==> src/rtl/rv_cg_pkg.sv <==
// rv_cg_pkg: shared types and parameter sanity helper for the clock-gate
// enable scheduler (rv_cg_sched) and its per-unit FSM (rv_cg_unit).
package rv_cg_pkg;

  typedef enum logic [1:0] {CG_OFF, CG_WAKE, CG_ON, CG_HOLD} cg_state_e;

  // Legal configuration: 2..16 units, at least one hysteresis cycle and
  // at least one wake cycle.
  function automatic bit cg_params_ok(input int nunits, input int hyst,
                                      input int wake_lat);
    return (nunits >= 2) && (nunits <= 16) && (hyst >= 1) && (wake_lat >= 1);
  endfunction

endpackage

==> src/rtl/rv_cg_sched_if.sv <==
// rv_cg_sched_if: request/status bundle between the functional-unit side
// (master) and the clock-gate scheduler (slave).
//   scan_mode, force_on : global overrides
//   req, busy           : per-unit activity
//   cg_en               : per-unit gate enable to rvclkhdr.en
//   ack                 : per-unit "clock stable"
//   waking              : a wake phase is in flight
interface rv_cg_sched_if #(parameter int NUNITS = 4);
  logic              scan_mode;
  logic              force_on;
  logic [NUNITS-1:0] req;
  logic [NUNITS-1:0] busy;
  logic [NUNITS-1:0] cg_en;
  logic [NUNITS-1:0] ack;
  logic              waking;

  modport master (output scan_mode, force_on, req, busy,
                  input  cg_en, ack, waking);
  modport slave  (input  scan_mode, force_on, req, busy,
                  output cg_en, ack, waking);
endinterface

==> src/rtl/rv_cg_unit.sv <==
// rv_cg_unit: per-unit gating FSM OFF -> WAKE -> ON <-> HOLD -> OFF.
// Ports:
//   clk, rst_l  : clock, synchronous active-low reset
//   grant       : arbiter picked this unit for the next wake phase
//   wake_done   : shared wake counter has reached zero
//   force_on    : debug override, OFF+req goes straight to ON
//   req, busy   : unit activity
//   st_en       : FSM wants the clock (any state but OFF)
//   ack         : registered, clock stable and requested
//   in_wake     : unit is in its wake phase
module rv_cg_unit
  import rv_cg_pkg::*;
#(
  parameter int HYST = 8
) (
  input  logic clk,
  input  logic rst_l,
  input  logic grant,
  input  logic wake_done,
  input  logic force_on,
  input  logic req,
  input  logic busy,
  output logic st_en,
  output logic ack,
  output logic in_wake
);

  localparam int IW = $clog2(HYST + 1);

  cg_state_e       state;
  logic [IW-1:0]   idle_cnt;

  // ack is registered alongside the state: high exactly when the next state
  // is ON and the unit is still requesting.
  always_ff @(posedge clk) begin
    if (!rst_l) begin
      state    <= CG_OFF;
      idle_cnt <= '0;
      ack      <= 1'b0;
    end else begin
      case (state)
        CG_OFF: begin
          ack <= 1'b0;
          if (req && force_on) begin
            state <= CG_ON;
            ack   <= 1'b1;
          end else if (grant) begin
            state <= CG_WAKE;
          end
        end
        CG_WAKE: begin
          // A dropped req does not abort the wake; ON then applies the idle rule.
          ack <= 1'b0;
          if (wake_done) begin
            state <= CG_ON;
            ack   <= req;
          end
        end
        CG_ON: begin
          if (!req && !busy) begin
            state    <= CG_HOLD;
            idle_cnt <= IW'(HYST - 1);
            ack      <= 1'b0;
          end else begin
            ack <= req;
          end
        end
        CG_HOLD: begin
          ack <= 1'b0;
          if (req || busy) begin
            state <= CG_ON;
            ack   <= req;
          end else if (idle_cnt == '0) begin
            state <= CG_OFF;
          end else begin
            idle_cnt <= idle_cnt - 1'b1;
          end
        end
        default: begin
          state <= CG_OFF;
          ack   <= 1'b0;
        end
      endcase
    end
  end

  assign st_en   = (state != CG_OFF);
  assign in_wake = (state == CG_WAKE);

endmodule

==> src/rtl/rv_cg_sched.sv <==
// rv_cg_sched: clock-gate enable scheduler for NUNITS functional units.
// Holds the shared wake counter, the round-robin wake arbiter and the
// override OR onto cg_en; per-unit sequencing lives in rv_cg_unit.
// Ports:
//   clk    : free-running clock
//   rst_l  : synchronous active-low reset
//   bus    : rv_cg_sched_if slave (scan_mode, force_on, req, busy in;
//            cg_en, ack, waking out)
module rv_cg_sched
  import rv_cg_pkg::*;
#(
  parameter int NUNITS   = 4,
  parameter int HYST     = 8,
  parameter int WAKE_LAT = 2
) (
  input  logic          clk,
  input  logic          rst_l,
  rv_cg_sched_if.slave  bus
);

  localparam int PW = $clog2(NUNITS);
  localparam int WW = $clog2(WAKE_LAT + 1);

  if (!cg_params_ok(NUNITS, HYST, WAKE_LAT)) begin : g_bad_params
    $error("rv_cg_sched: illegal NUNITS/HYST/WAKE_LAT");
  end

  logic [NUNITS-1:0] st_en;
  logic [NUNITS-1:0] ack;
  logic [NUNITS-1:0] in_wake;
  logic [NUNITS-1:0] cand;
  logic [NUNITS-1:0] grant;
  logic              grant_vld;
  logic [PW-1:0]     grant_idx;
  logic [PW-1:0]     idx;
  logic [PW-1:0]     rr_ptr;
  logic [WW-1:0]     wake_cnt;
  logic              waking;
  logic              wake_done;

  assign waking    = |in_wake;
  assign wake_done = (wake_cnt == '0);

  // Candidates are OFF units asking for a clock. Under force_on those units
  // go straight to ON, so no wake is granted and rr_ptr does not move.
  assign cand = bus.req & ~st_en;

  // Round-robin pick starting at rr_ptr; one grant per cycle and none while
  // a wake is in flight, so a wake ending and a new grant land on
  // consecutive cycles.
  always_comb begin
    grant     = '0;
    grant_vld = 1'b0;
    grant_idx = '0;
    idx       = '0;
    if (!waking && !bus.force_on) begin
      for (int k = 0; k < NUNITS; k++) begin
        idx = PW'((int'(rr_ptr) + k) % NUNITS);
        if (!grant_vld && cand[idx]) begin
          grant_vld  = 1'b1;
          grant[idx] = 1'b1;
          grant_idx  = idx;
        end
      end
    end
  end

  // Shared wake counter loads on the grant edge, the same edge the unit
  // enters WAKE; only one wake is ever in flight.
  always_ff @(posedge clk) begin
    if (!rst_l) begin
      rr_ptr   <= '0;
      wake_cnt <= '0;
    end else begin
      if (grant_vld) begin
        rr_ptr   <= PW'((int'(grant_idx) + 1) % NUNITS);
        wake_cnt <= WW'(WAKE_LAT - 1);
      end else if (wake_cnt != '0) begin
        wake_cnt <= wake_cnt - 1'b1;
      end
    end
  end

  for (genvar i = 0; i < NUNITS; i++) begin : g_unit
    rv_cg_unit #(.HYST(HYST)) u_unit (
      .clk       (clk),
      .rst_l     (rst_l),
      .grant     (grant[i]),
      .wake_done (wake_done),
      .force_on  (bus.force_on),
      .req       (bus.req[i]),
      .busy      (bus.busy[i]),
      .st_en     (st_en[i]),
      .ack       (ack[i]),
      .in_wake   (in_wake[i])
    );
  end

  assign bus.cg_en  = st_en | {NUNITS{bus.scan_mode | bus.force_on}};
  assign bus.ack    = ack;
  assign bus.waking = waking;

endmodule

==> src/flat_wrapper.sv <==
// flat-port wrapper written by rule: the top's interface ports become plain ports
module rv_cg_sched_flat import rv_cg_pkg::*;
#(
  parameter int NUNITS   = 4,
  parameter int HYST     = 8,
  parameter int WAKE_LAT = 2
)
  (clk, rst_l, bus_scan_mode, bus_force_on, bus_req, bus_busy, bus_cg_en, bus_ack, bus_waking);
  rv_cg_sched_if #(.NUNITS(NUNITS)) bus_i ();
  input  logic clk;
  input  logic rst_l;
  input wire logic [$bits(bus_i.scan_mode)-1:0] bus_scan_mode;
  input wire logic [$bits(bus_i.force_on)-1:0] bus_force_on;
  input wire logic [$bits(bus_i.req)-1:0] bus_req;
  input wire logic [$bits(bus_i.busy)-1:0] bus_busy;
  output wire logic [$bits(bus_i.cg_en)-1:0] bus_cg_en;
  output wire logic [$bits(bus_i.ack)-1:0] bus_ack;
  output wire logic [$bits(bus_i.waking)-1:0] bus_waking;
  assign bus_i.scan_mode = bus_scan_mode;
  assign bus_i.force_on = bus_force_on;
  assign bus_i.req = bus_req;
  assign bus_i.busy = bus_busy;
  assign bus_cg_en = bus_i.cg_en;
  assign bus_ack = bus_i.ack;
  assign bus_waking = bus_i.waking;
  rv_cg_sched #(.NUNITS(NUNITS), .HYST(HYST), .WAKE_LAT(WAKE_LAT)) u_core (.clk(clk), .rst_l(rst_l), .bus(bus_i));
endmodule
==> config.mk <==
export PLATFORM = asap7
export DESIGN_NAME = rv_cg_sched_flat
export DESIGN_NICKNAME = d
export VERILOG_FILES = /design/src/rtl/rv_cg_pkg.sv /design/src/rtl/rv_cg_sched_if.sv /design/src/rtl/rv_cg_unit.sv /design/src/rtl/rv_cg_sched.sv /design/src/flat_wrapper.sv
export SDC_FILE = /design/constraint.sdc
export NUM_CORES = 1
export LEC_CHECK = 0
export BUFFER_PORTS_ARGS = -buffer_cell BUFx4_ASAP7_75t_R
export CORE_ASPECT_RATIO = 0.8
export CORE_MARGIN = 3
export CORE_UTILIZATION = 35
export CORNER = BC
export DETAILED_ROUTE_END_ITERATION = 10
export PLACE_DENSITY = 0.61
export SYNTH_ARGS = -nofsm -noshare
export SYNTH_HDL_FRONTEND = slang
export SYNTH_SLANG_ARGS = --single-unit
==> constraint.sdc <==
# times in ps, capacitances in fF
create_clock -name clk -period 273 [get_ports clk]
set_input_delay 13.65 -clock clk [delete_from_list [all_inputs] [get_ports clk]]
set_output_delay 13.65 -clock clk [all_outputs]
set_load 1 [all_outputs]
==> results_dict.tcl, run 1 <==
set metrics [dict create \
    place_hpwl_um 452 \
    critPathTopFamily "compound AO/OA/AOI/OAI gates" \
    pin_count 21 \
    worst-path-stages 5 \
    crit_type "flop to flop" \
    max_stage_delay_ps 68 \
    leakagePower_nw 22.1 \
    htreeDepth 2 \
    setup-violations-final 0 \
    fin_cells 338 \
    syn_area_sq_um 31.2 \
    die_h_um 14.4 \
    drc 0 \
    clkTransAtPathRegs_ps 24 \
    r2r_start "u_core.g_unit[2].u_unit.state[0]$_SDFFE_PN0P_" \
    die-area_sq_um 239 \
    dieWidth_um 16.6 \
    finalCritPeriodShare_pct 73.6 \
    first_global_vias 2096 \
    diodes 0 \
    dpl_worst_slack_ps 69.4 \
    synth-seq-cells 32 \
    drt-initial-drc-count 81 \
    p_per_area_nw_per_um2 26000 \
    cts_root_buf "BUFx2" \
    wl_m4_um 42 \
    end_kind "flop" \
    path_max_fanout 12 \
    vdd_drop_max_v 0.00882 \
    cts_hold_buf 0 \
    r2r_cells 5 \
    max_cap_violations 0 \
    yosysWarningCount 1 \
    crit-reg2reg-capture "u_core.rr_ptr[1]$_SDFFE_PN0P_" \
    wl_m2_um 272 \
    max_slew_margin_pct 78.0 \
    drtPass1Iterations 4 \
    pwr-share-comb_pct 49.7 \
    synthCells 267 \
    cp_common_cell "OA21x2" \
    portBuffers 20 \
    grt_pass1_wl_um 974 \
    period_needed_ps 201 \
    routed_wl_um 619 \
    p_int_w 0.000548 \
    cts_setup_buffers 0 \
    rsz0062_at_grt "no" \
    syn_to_final_growth_pct 10.0 \
    critPathBufInv 0 \
    crit_path_end "u_core.rr_ptr[1]$_SDFFE_PN0P_" \
    dp.cells 330 \
    fin_tns_setup_ps 0 \
    nets 289 \
    syn_avg_cell_area_sq_um 0.117 \
    clock_skew_ps 3.47 \
    switching_share_pct 38.6 \
    wl_per_cell_um 1.83 \
    min_path_type "primary input to flop" \
    cts_resized 0 \
    crit_start "u_core.g_unit[2].u_unit.state[0]$_SDFFE_PN0P_" \
    p_clk_share_pct 16.3 \
    fillers 448 \
    slew_violations 0 \
    worstSetupStartpointType "flop" \
    crit_chain "AO33x2 > OR2x2 > AND4x2 > OA21x2 > OA21x2" \
    cts_tree "built" \
    fmax_ghz 4.97 \
    ys_types 33 \
    start_util_pct 36.6 \
    arrival_ps 233 \
    insertion_delay_ps 38 \
    grt_usage_pct 3.02 \
    clock-sinks 32 \
    clockBufferDepth 2 \
    cts_buffers 5 \
    row_count 30 \
    critPathRequiredTime_ps 305 \
    grt_max_degree 32 \
    drive_above_1_share_pct 34.9 \
    tightest_slew_ps 70.4 \
    status "finished clean" \
    critPathSlowestCell "DFFHQNx1" \
    setup_slack_ps 72.0 \
    r2r_slack_ps 72 \
    overflow 0 \
    routed_via_density 6.91 \
    finalHoldViolCount 0 \
    ff_latch_area_sq_um 9.33 \
    vias 2336 \
    wl_m3_um 274 \
    pwr-share-seq_pct 34.0 \
    multi_input_comb_area_sq_um 18.7 \
    p_switching_w 0.000345 \
    place_congestion 0.539 \
    syn_nets 279 \
    core_sq_um 85.3 \
    yosysSeqAreaShare_pct 29.9 \
    ant_nets 0 \
]
## power by group through the flow
stage               clock [W]  combinational (W)  sequential, W
floorplan                   0           0.000459       0.000265
global placement            0           0.000443       0.000312
detailed placement          0           0.000443       0.000311
CTS                  0.000148           0.000445       0.000304
global route         0.000154           0.000466       0.000308
finish               0.000145           0.000444       0.000304
## logic make-up (layout without fill, tap and decap cells)
logic type             count (synthesis)  count (layout)  share of synthesized area [%]
AO/OA/AOI/OAI                         82              82                           28.7
flip-flops                            32              32                           29.9
AND/OR/NAND/NOR                      102             102                           31.1
buffers and inverters                 51              62                           10.3
## how the worst min path moves through the flow
stage | slack, ps | from | cells past startpoint | end
final | 7 | bus_req[1] | 2 | u_core.g_unit[1].u_unit.ack$_SDFF_PN0_
after global routing | 4 | bus_req[1] | 2 | u_core.g_unit[1].u_unit.ack$_SDFF_PN0_
after CTS | 6 | bus_req[2] | 2 | u_core.g_unit[2].u_unit.ack$_SDFF_PN0_
after detailed placement | 35 | u_core.g_unit[3].u_unit.idle_cnt[3]$_SDFFE_PN0P_ | 1 | u_core.g_unit[3].u_unit.idle_cnt[3]$_SDFFE_PN0P_
after global placement | 35 | u_core.g_unit[3].u_unit.idle_cnt[3]$_SDFFE_PN0P_ | 1 | u_core.g_unit[3].u_unit.idle_cnt[3]$_SDFFE_PN0P_
after floorplan | 28 | bus_req[0] | 1 | u_core.g_unit[0].u_unit.ack$_SDFF_PN0_
## through the flow
step | area (sq um) | util (%) | power, W | hold WS (ps)
final | 34.4 | 40.3 | 0.000893 | 7.12
after global routing | 34.4 | 40.3 | 0.000928 | 4.06
after CTS | 34.4 | 40.3 | 0.000897 | 5.59
after detailed placement | 33.4 | 39.2 | 0.000754 | 35.2
after global placement | 33.4 | 39.2 | 0.000754 | 35.0
after floorplan | 31.2 | - | 0.000724 | 27.5
## sequential cells by signal (all words and copies together), names as in the netlist
| signal | cells |
|---|---|
| u_core.g_unit.u_unit.idle_cnt | 16 |
| u_core.rr_ptr | 2 |
| u_core.g_unit.u_unit.state | 8 |
| u_core.wake_cnt | 2 |
| u_core.g_unit.u_unit.ack | 4 |
## Yosys cell counts
cell	n	share of area [%]
NAND3x1	4	2.1
OR4x1	5	1.6
OA31x2	1	0.70
BUFx2	12	2.8
INVx2	2	0.37
OR2x2	5	1.4
OA22x2	1	0.47
NOR3x1	3	1.5
AND3x1	14	3.9
OA211x2	17	6.4
AND4x2	1	0.37
AND4x1	9	2.9
AND2x2	15	4.2
DFFHQNx1	32	30
AO32x1	2	0.75
BUFx4f	2	0.75
OR4x2	1	0.37
OR3x1	20	5.6
OAI21x1	4	1.5
NAND2x1	14	3.9
AO33x2	2	0.93
AO21x1	23	6.4
BUFx3	1	0.28
AOI22x1	2	0.93
AOI221x1	1	0.65
INVx1	30	4.2
NOR2x1	10	2.8
BUFx6f	4	1.9
OA21x2	21	6.9
OR3x2	1	0.33
AO22x1	1	0.42
AOI21x1	6	2.2
OAI22x1	1	0.47
## layer usage
metal  up-vias  share of wire (%)  global-route usage, %
M1         960                  -                      -
M2        1240                 44                   7.18
M3         110                 44                   5.30
M4          26                6.8                   1.12
M5           0                4.8                   1.11
M6           0                  0                      0
M7           -                  0                      0
## area by class of cell
type | instances | area share (%)
multi-input combinational | 184 | 54.4
sequential | 32 | 27.2
timing repair buffer | 22 | 6.45
tap | 60 | 5.09
inverter | 32 | 4.16
clock buffer | 8 | 2.76
## layout by cell type (no fill, tap or decap)
master	count
AOI21x1	6
AOI22x1	2
INVx2	2
NAND2x1	14
INVx1	30
BUFx12	2
BUFx3	2
OA211x2	17
AOI221x1	1
AO33x2	2
OA21x2	21
AND4x1	9
OAI21x1	4
AO21x1	23
AND4x2	1
NOR3x1	3
OR2x2	5
AND2x2	15
OR3x2	1
OR3x1	20
AO32x1	2
DFFHQNx1	32
NOR2x1	10
OAI22x1	1
OR4x1	5
BUFx2	5
OA31x2	1
BUFx4	20
BUFx4f	1
AND3x1	14
NAND3x1	4
AO22x1	1
OR4x2	1
OA22x2	1
No activity file was read; power rests on OpenSTA's default activity.
==> run 2, diff against run 1 <==
ABC_AREA = 1   (was default)
PLACE_DENSITY = 0.6   (was 0.61)
clock period = 200 ps   (was 273 ps; I/O delays follow)
==> run 2 against run 1 <==
- the run now ends with setup timing unresolved
- combinational power rose to 2.8 times the previous value
- final cell count rose by 37%
- clock power rose by 17%
- via count rose by 21%
- critical endpoint unchanged
- highest routed layer unchanged
==> results_dict.tcl, run 2 <==
set metrics [dict create \
    critPathRequiredTime_ps 236 \
    max_cap_violations 0 \
    rsz0062_at_grt "yes" \
    min_path_type "primary input to flop" \
    dieWidth_um 17.4 \
    r2r_slack_ps -17 \
    slew_violations 0 \
    fmax_ghz 4.60 \
    min_to "u_core.g_unit[0].u_unit.ack$_SDFF_PN0_" \
    drt-initial-drc-count 31 \
    grt_max_degree 17 \
    overflow 0 \
    vdd_drop_max_v 0.00698 \
    r2r_start "u_core.rr_ptr[0]$_SDFFE_PN0P_" \
    synthTopCellsByArea "DFFHQNx1 26%, AOI21x1 9.3%, NAND2x1 8.4%" \
    r2r_cells 11 \
    postSynth.asyncResetShare_pct 0 \
    place_hpwl_um 645 \
    nets 411 \
    synth-seq-cells 32 \
    end_kind "flop" \
    ys_types 31 \
    vias 2838 \
    htreeDepth 2 \
    dpl_worst_slack_ps -22.0 \
    p_per_area_nw_per_um2 40300 \
    yosysWarningCount 1 \
    violations "setup timing" \
    yosysSeqAreaShare_pct 25.5 \
    syn_nets 346 \
    min_from "bus_req[0]" \
    finalCritPeriodShare_pct 109 \
    cts_root_buf "BUFx4" \
    clock_skew_ps 2.18 \
    fin_cells 463 \
    setup-violations-final 11 \
    holdWs_ps 6.41 \
    status "finished, violations left" \
    wl_per_cell_um 1.68 \
    fillers 533 \
    crit-reg2reg-capture "u_core.rr_ptr[1]$_SDFFE_PN0P_" \
    row_count 32 \
    first_global_vias 2692 \
    clockBufferDepth 2 \
    setup_slack_ps -17.3 \
    synth_common_cells "65 x INVx1, 35 x NAND2x1, 32 x DFFHQNx1" \
    drive_above_1_share_pct 32.8 \
    finalHoldViolCount 0 \
    period_needed_ps 217 \
    syn_avg_cell_area_sq_um 0.109 \
    max_slew_margin_pct 71.9 \
    portBuffers 20 \
    pin_count 21 \
    yosysTopAreaCell "DFFHQNx1" \
    drc 0 \
    clock-sinks 32 \
    die_h_um 15.1 \
    cts_buffers 5 \
    cts_tree "built" \
    crit_type "flop to flop" \
    hold_depth 3 \
    grt_usage_pct 3.71 \
    largest_reg_flops 16 \
    synthCells 334 \
    final_common_cell "INVx1" \
    synth.most_common_cell "INVx1" \
    path_max_fanout 5 \
    layout_common_cells "64 x INVx1, 48 x BUFx3, 34 x NAND2x1" \
    place_congestion 0.531 \
    worstSetupStartpointType "flop" \
    clkTransAtPathRegs_ps 16 \
    largest-register "u_core.g_unit.u_unit.idle_cnt" \
    yosysTopAreaCellShare_pct 25.5 \
    reg.largest.list "u_core.g_unit.u_unit.idle_cnt: 16 flops, u_core.g_unit.u_unit.state: 8 flops, u_core.g_unit.u_unit.ack: 4 flops" \
    die-area_sq_um 264 \
    routed_wl_um 777 \
    start_util_pct 37.1 \
    ant_nets 0 \
    core_sq_um 98.4 \
    syn_area_sq_um 36.6 \
    insertion_delay_ps 42 \
    ys_dominant_reg_cell "DFFHQNx1" \
    arrival_ps 253 \
    diodes 0 \
    leakagePower_nw 29.0 \
    routed_via_density 6.13 \
    dp.cells 451 \
    tightest_slew_ps 89.8 \
    syn_to_final_growth_pct 21.7 \
    grt_pass1_wl_um 1260 \
    drtPass1Iterations 2 \
]
run 2: cell types whose count changed in the layout (fill, tap and decap cells not counted), moves of 18 or more:
cell,before,now
BUFx3,2,48
NAND2x1,14,34
NOR2x1,10,31
AOI21x1,6,29
OAI21x1,4,22
OR3x1,20,1
INVx1,30,64
run 2: power breakdown:
group	total [W]	internal, W	switching [W]
logic	0.00123	0.000557	0.000677
registers	0.000392	0.000348	0.0000446
clock network	0.000169	0.0000839	0.0000850
total	0.00179	0.000988	0.000806
run 2: critical path: stages (launching register included):
cell and delay (ps):
DFFHQNx1 40, BUFx6f 17, BUFx3 19, OAI21x1 13, AOI21x1 14, NOR2x2 17
NOR2x1 19, AOI21x1 12, NAND2x1 12, OAI21x1 13, NAND2x1 13, OA21x2 17
run 2: layer usage:
layer / routed length, um / part of all wire [%] / vias up / track usage, %
M4: 79 / 10 / 15 / 1.74
M5: 18 / 2.3 / 0 / 0.902
M6: 0 / 0 / 0 / 0
M1: - / - / 1204 / -
M2: 351 / 45 / 1487 / 9.04
M7: 0 / 0 / - / 0
M3: 327 / 42 / 132 / 6.37
run 2: worst max-delay path by stage:
| stage | slack [ps] | endpoint | depth (start not counted) | startpoint |
|---|---|---|---|---|
| floorplan | -22 | u_core.rr_ptr[1]$_SDFFE_PN0P_ | 12 | u_core.rr_ptr[0]$_SDFFE_PN0P_ |
| global route | -22 | u_core.rr_ptr[1]$_SDFFE_PN0P_ | 11 | u_core.rr_ptr[0]$_SDFFE_PN0P_ |
| detailed placement | -22 | u_core.g_unit[2].u_unit.state[0]$_SDFFE_PN0P_ | 12 | u_core.rr_ptr[1]$_SDFFE_PN0P_ |
| CTS | -14 | u_core.rr_ptr[1]$_SDFFE_PN0P_ | 11 | u_core.rr_ptr[0]$_SDFFE_PN0P_ |
| finish | -17 | u_core.rr_ptr[1]$_SDFFE_PN0P_ | 11 | u_core.rr_ptr[0]$_SDFFE_PN0P_ |
| global placement | -18 | u_core.rr_ptr[1]$_SDFFE_PN0P_ | 11 | u_core.rr_ptr[0]$_SDFFE_PN0P_ |
run 2: cell type report:
class                           count  area, sq um  share of cell area (%)
Clock buffer                        7        0.744                    1.67
Multi-Input combinational cell    220         22.8                    51.3
Tap cell                           64         1.87                    4.20
Sequential cell                    32         9.35                    21.0
Inverter                           69         3.13                    7.05
Timing Repair Buffer               71         6.58                    14.8
run 2: stage by stage:
stage               total power, W  util [%]  TNS [ps]  cell area (sq um)
finish                     0.00179      45.2      -131               44.5
global route               0.00187      45.2      -198               44.5
CTS                        0.00180      45.2      -107               44.5
detailed placement         0.00161      43.9      -163               43.2
global placement           0.00160      43.9      -130               43.2
floorplan                  0.00132         -      -172               36.6
run 2: repair_timing:
item | in CTS | in global routing
hold endpoints to repair | 7 | 0
setup buffers | 4 | 1
setup endpoints to repair | 12 | 12
hold buffers | 1 | 0
pin swaps | 8 | 3
gates resized for setup | 3 | 1
run 2: kinds of logic (layout without fill, tap and decap cells):
family / count (synthesis) / in the layout / share of synthesized area, %
buf+inv: 82 / 147 / 12.2
compound gates: 98 / 98 / 30.3
flops: 32 / 32 / 25.5
simple gates: 122 / 122 / 31.9
==> run 3, diff against run 2 <==
REMOVE_ABC_BUFFERS = 1   (was default)
SYNTH_HIERARCHICAL = 1   (was default)
SYNTH_MINIMUM_KEEP_SIZE = 0   (was default)
==> run 3 against run 2 <==
- the run still ends with setup timing unresolved
- core utilization rose by 0.89 points
- register-to-register slack lost 37 ps
- design area up 19%
- global-route usage shrank 0.36 points
- combinational power increased by 51%
- critical endpoint is now u_core/g_unit[2].u_unit/state[1]$_SDFFE_PN0P_
- largest cell class unchanged
==> results_dict.tcl, run 3 <==
set metrics [dict create \
    tightest_slew_ps 57.3 \
    ant_nets 0 \
    cts_hold_buf 0 \
    largest_reg_flops 16 \
    core_sq_um 115 \
    status "finished, violations left" \
    drive_above_1_share_pct 44.8 \
    drc 0 \
    end_kind "flop" \
    max_slew_margin_pct 82.1 \
    arrival_ps 287 \
    routed_wl_um 764 \
    layout_common_cells "65 x BUFx3, 45 x NOR2x1, 44 x INVx1" \
    routed_via_density 5.61 \
    clkTransAtPathRegs_ps 17 \
    fmax_ghz 3.94 \
    leakagePower_nw 36.7 \
    setup-violations-final 11 \
    drtPass1Iterations 4 \
    final_common_cell "BUFx3" \
    hold_depth 2 \
    vias 2911 \
    worstSetupStartpointType "flop" \
    reg.largest.list "u_core/g_unit.u_unit/idle_cnt: 16 flops, u_core/g_unit.u_unit/state: 8 flops, u_core/g_unit.u_unit/ack: 4 flops" \
    wl_m4_um 21 \
    path_max_fanout 4 \
    portBuffers 20 \
    fin_cells 519 \
    drt-initial-drc-count 22 \
    htreeDepth 2 \
    largest-register "u_core/g_unit.u_unit/idle_cnt" \
    violations "setup timing" \
    postSynth.asyncResetShare_pct 0 \
    ys_types 32 \
    syn_avg_cell_area_sq_um 0.118 \
    synth-seq-cells 32 \
    start_util_pct 36.6 \
    min_path_type "primary input to flop" \
    place_hpwl_um 625 \
    clock_skew_ps 2.13 \
    synth_common_cells "56 x INVx1, 47 x NOR2x1, 44 x NAND2x1" \
    insertion_delay_ps 42 \
    setup_slack_ps -54.1 \
    worst-path-stages 15 \
    first_global_vias 2918 \
    yosysTopAreaCellShare_pct 22.1 \
    rsz0062_at_grt "yes" \
    yosysSeqAreaShare_pct 22.1 \
    max_stage_delay_ps 55 \
    critPathTopFamily "simple AND/OR/NAND/NOR gates" \
    grt_pass1_wl_um 1290 \
    synthTopCellsByArea "DFFHQNx1 22%, NOR2x1 9.7%, NAND2x2 9.3%" \
    crit_chain "BUFx6f > AOI21x1 > NOR2x1 > NAND2x2 > INVx2 > NOR2x2 > NOR2x1 > OAI21x1 > AND3x1 > INVx1 > NAND3x1 > NAND2x2 > INVx2 > NAND2x1 > OAI21x1" \
    critPathRequiredTime_ps 233 \
    cts_tree "built" \
    critPathSlowestCell "DFFHQNx2" \
    yosysTopAreaCell "DFFHQNx1" \
    wl_m3_um 372 \
    grt_max_degree 28 \
    cts_buffers 5 \
    nets 460 \
    finalCritPeriodShare_pct 127 \
    slew_violations 0 \
    synth.most_common_cell "INVx1" \
    syn_to_final_growth_pct 26.0 \
    row_count 35 \
    die_h_um 15.8 \
    grt_usage_pct 3.35 \
    place_congestion 0.539 \
    die-area_sq_um 289 \
    syn_area_sq_um 42.2 \
    critPathBufInv 4 \
    r2r_cells 15 \
    crit_type "flop to flop" \
    overflow 0 \
    pin_count 21 \
    finalHoldViolCount 0 \
    cts_root_buf "BUFx4" \
    wl_per_cell_um 1.47 \
    vdd_drop_max_v 0.00907 \
    ys_dominant_reg_cell "DFFHQNx1" \
    wl_m2_um 331 \
    p_total_w 0.00249 \
    clockBufferDepth 2 \
    p_per_area_nw_per_um2 46800 \
    clock-sinks 32 \
    dieWidth_um 18.3 \
    max_cap_violations 0 \
    yosysWarningCount 37 \
    diodes 0 \
    period_needed_ps 254 \
    dp.cells 496 \
    synthCells 358 \
]
run 3: per-layer routing:
layer	track usage [%]	part of all wire [%]
M2	7.37	43
M3	6.52	49
M4	0.770	2.7
M5	1.59	5.0
M6	0	0
M7	0	0
run 3: timing repair:
item	CTS	global route
pin swaps	35	19
setup endpoints to repair	12	12
setup buffers	9	9
resized for setup	18	9
cloned	0	0
run 3: through the flow:
step	instance area (sq um)	hold slack (ps)	worst slack (ps)	TNS, ps	util, %
final	53.1	5.83	-54.1	-439	46.1
after global placement	50.1	42.7	-62.3	-513	43.4
after floorplan	41.2	11.0	-103	-922	-
after CTS	52.2	4.17	-54.5	-421	45.3
after global routing	53.1	4.44	-62.8	-539	46.1
after detailed placement	50.1	43.2	-63.0	-526	43.4
run 3: cell type report:
type                            instances  area [sq um]
Sequential cell                        32          9.35
Clock buffer                            8          1.09
Timing Repair Buffer                   89          8.33
Inverter                               69          3.65
Fill cell                             589          62.2
Tap cell                               70          2.04
Multi-Input combinational cell        251          28.7
run 3: worst paths after layout:
check	from	end	slack [ps]
min reg2reg	u_core/g_unit[0].u_unit/idle_cnt[1]$_SDFFE_PN0P_	u_core/g_unit[0].u_unit/idle_cnt[1]$_SDFFE_PN0P_	43
max	u_core/rr_ptr[0]$_SDFFE_PN0P_	u_core/g_unit[2].u_unit/state[1]$_SDFFE_PN0P_	-54
max reg2reg	u_core/rr_ptr[0]$_SDFFE_PN0P_	u_core/g_unit[2].u_unit/state[1]$_SDFFE_PN0P_	-54
min	rst_l	u_core/wake_cnt[1]$_SDFFE_PP0P_	6
run 3: cells by family (layout without fill, tap and decap cells):
group           after synthesis  in the layout  synth area share (%)
xor+xnor                      3              3                  1.21
flops                        32             32                  22.1
compound gates               75             75                  20.9
simple gates                173            173                  45.4
buf+inv                      75            166                  10.4
run 3: power by group:
group / internal (W) / switching [W] / total, W
combinational: 0.000862 / 0.00100 / 0.00186
sequential: 0.000345 / 0.0000502 / 0.000395
clock: 0.000139 / 0.0000913 / 0.000230
total: 0.00135 / 0.00114 / 0.00249
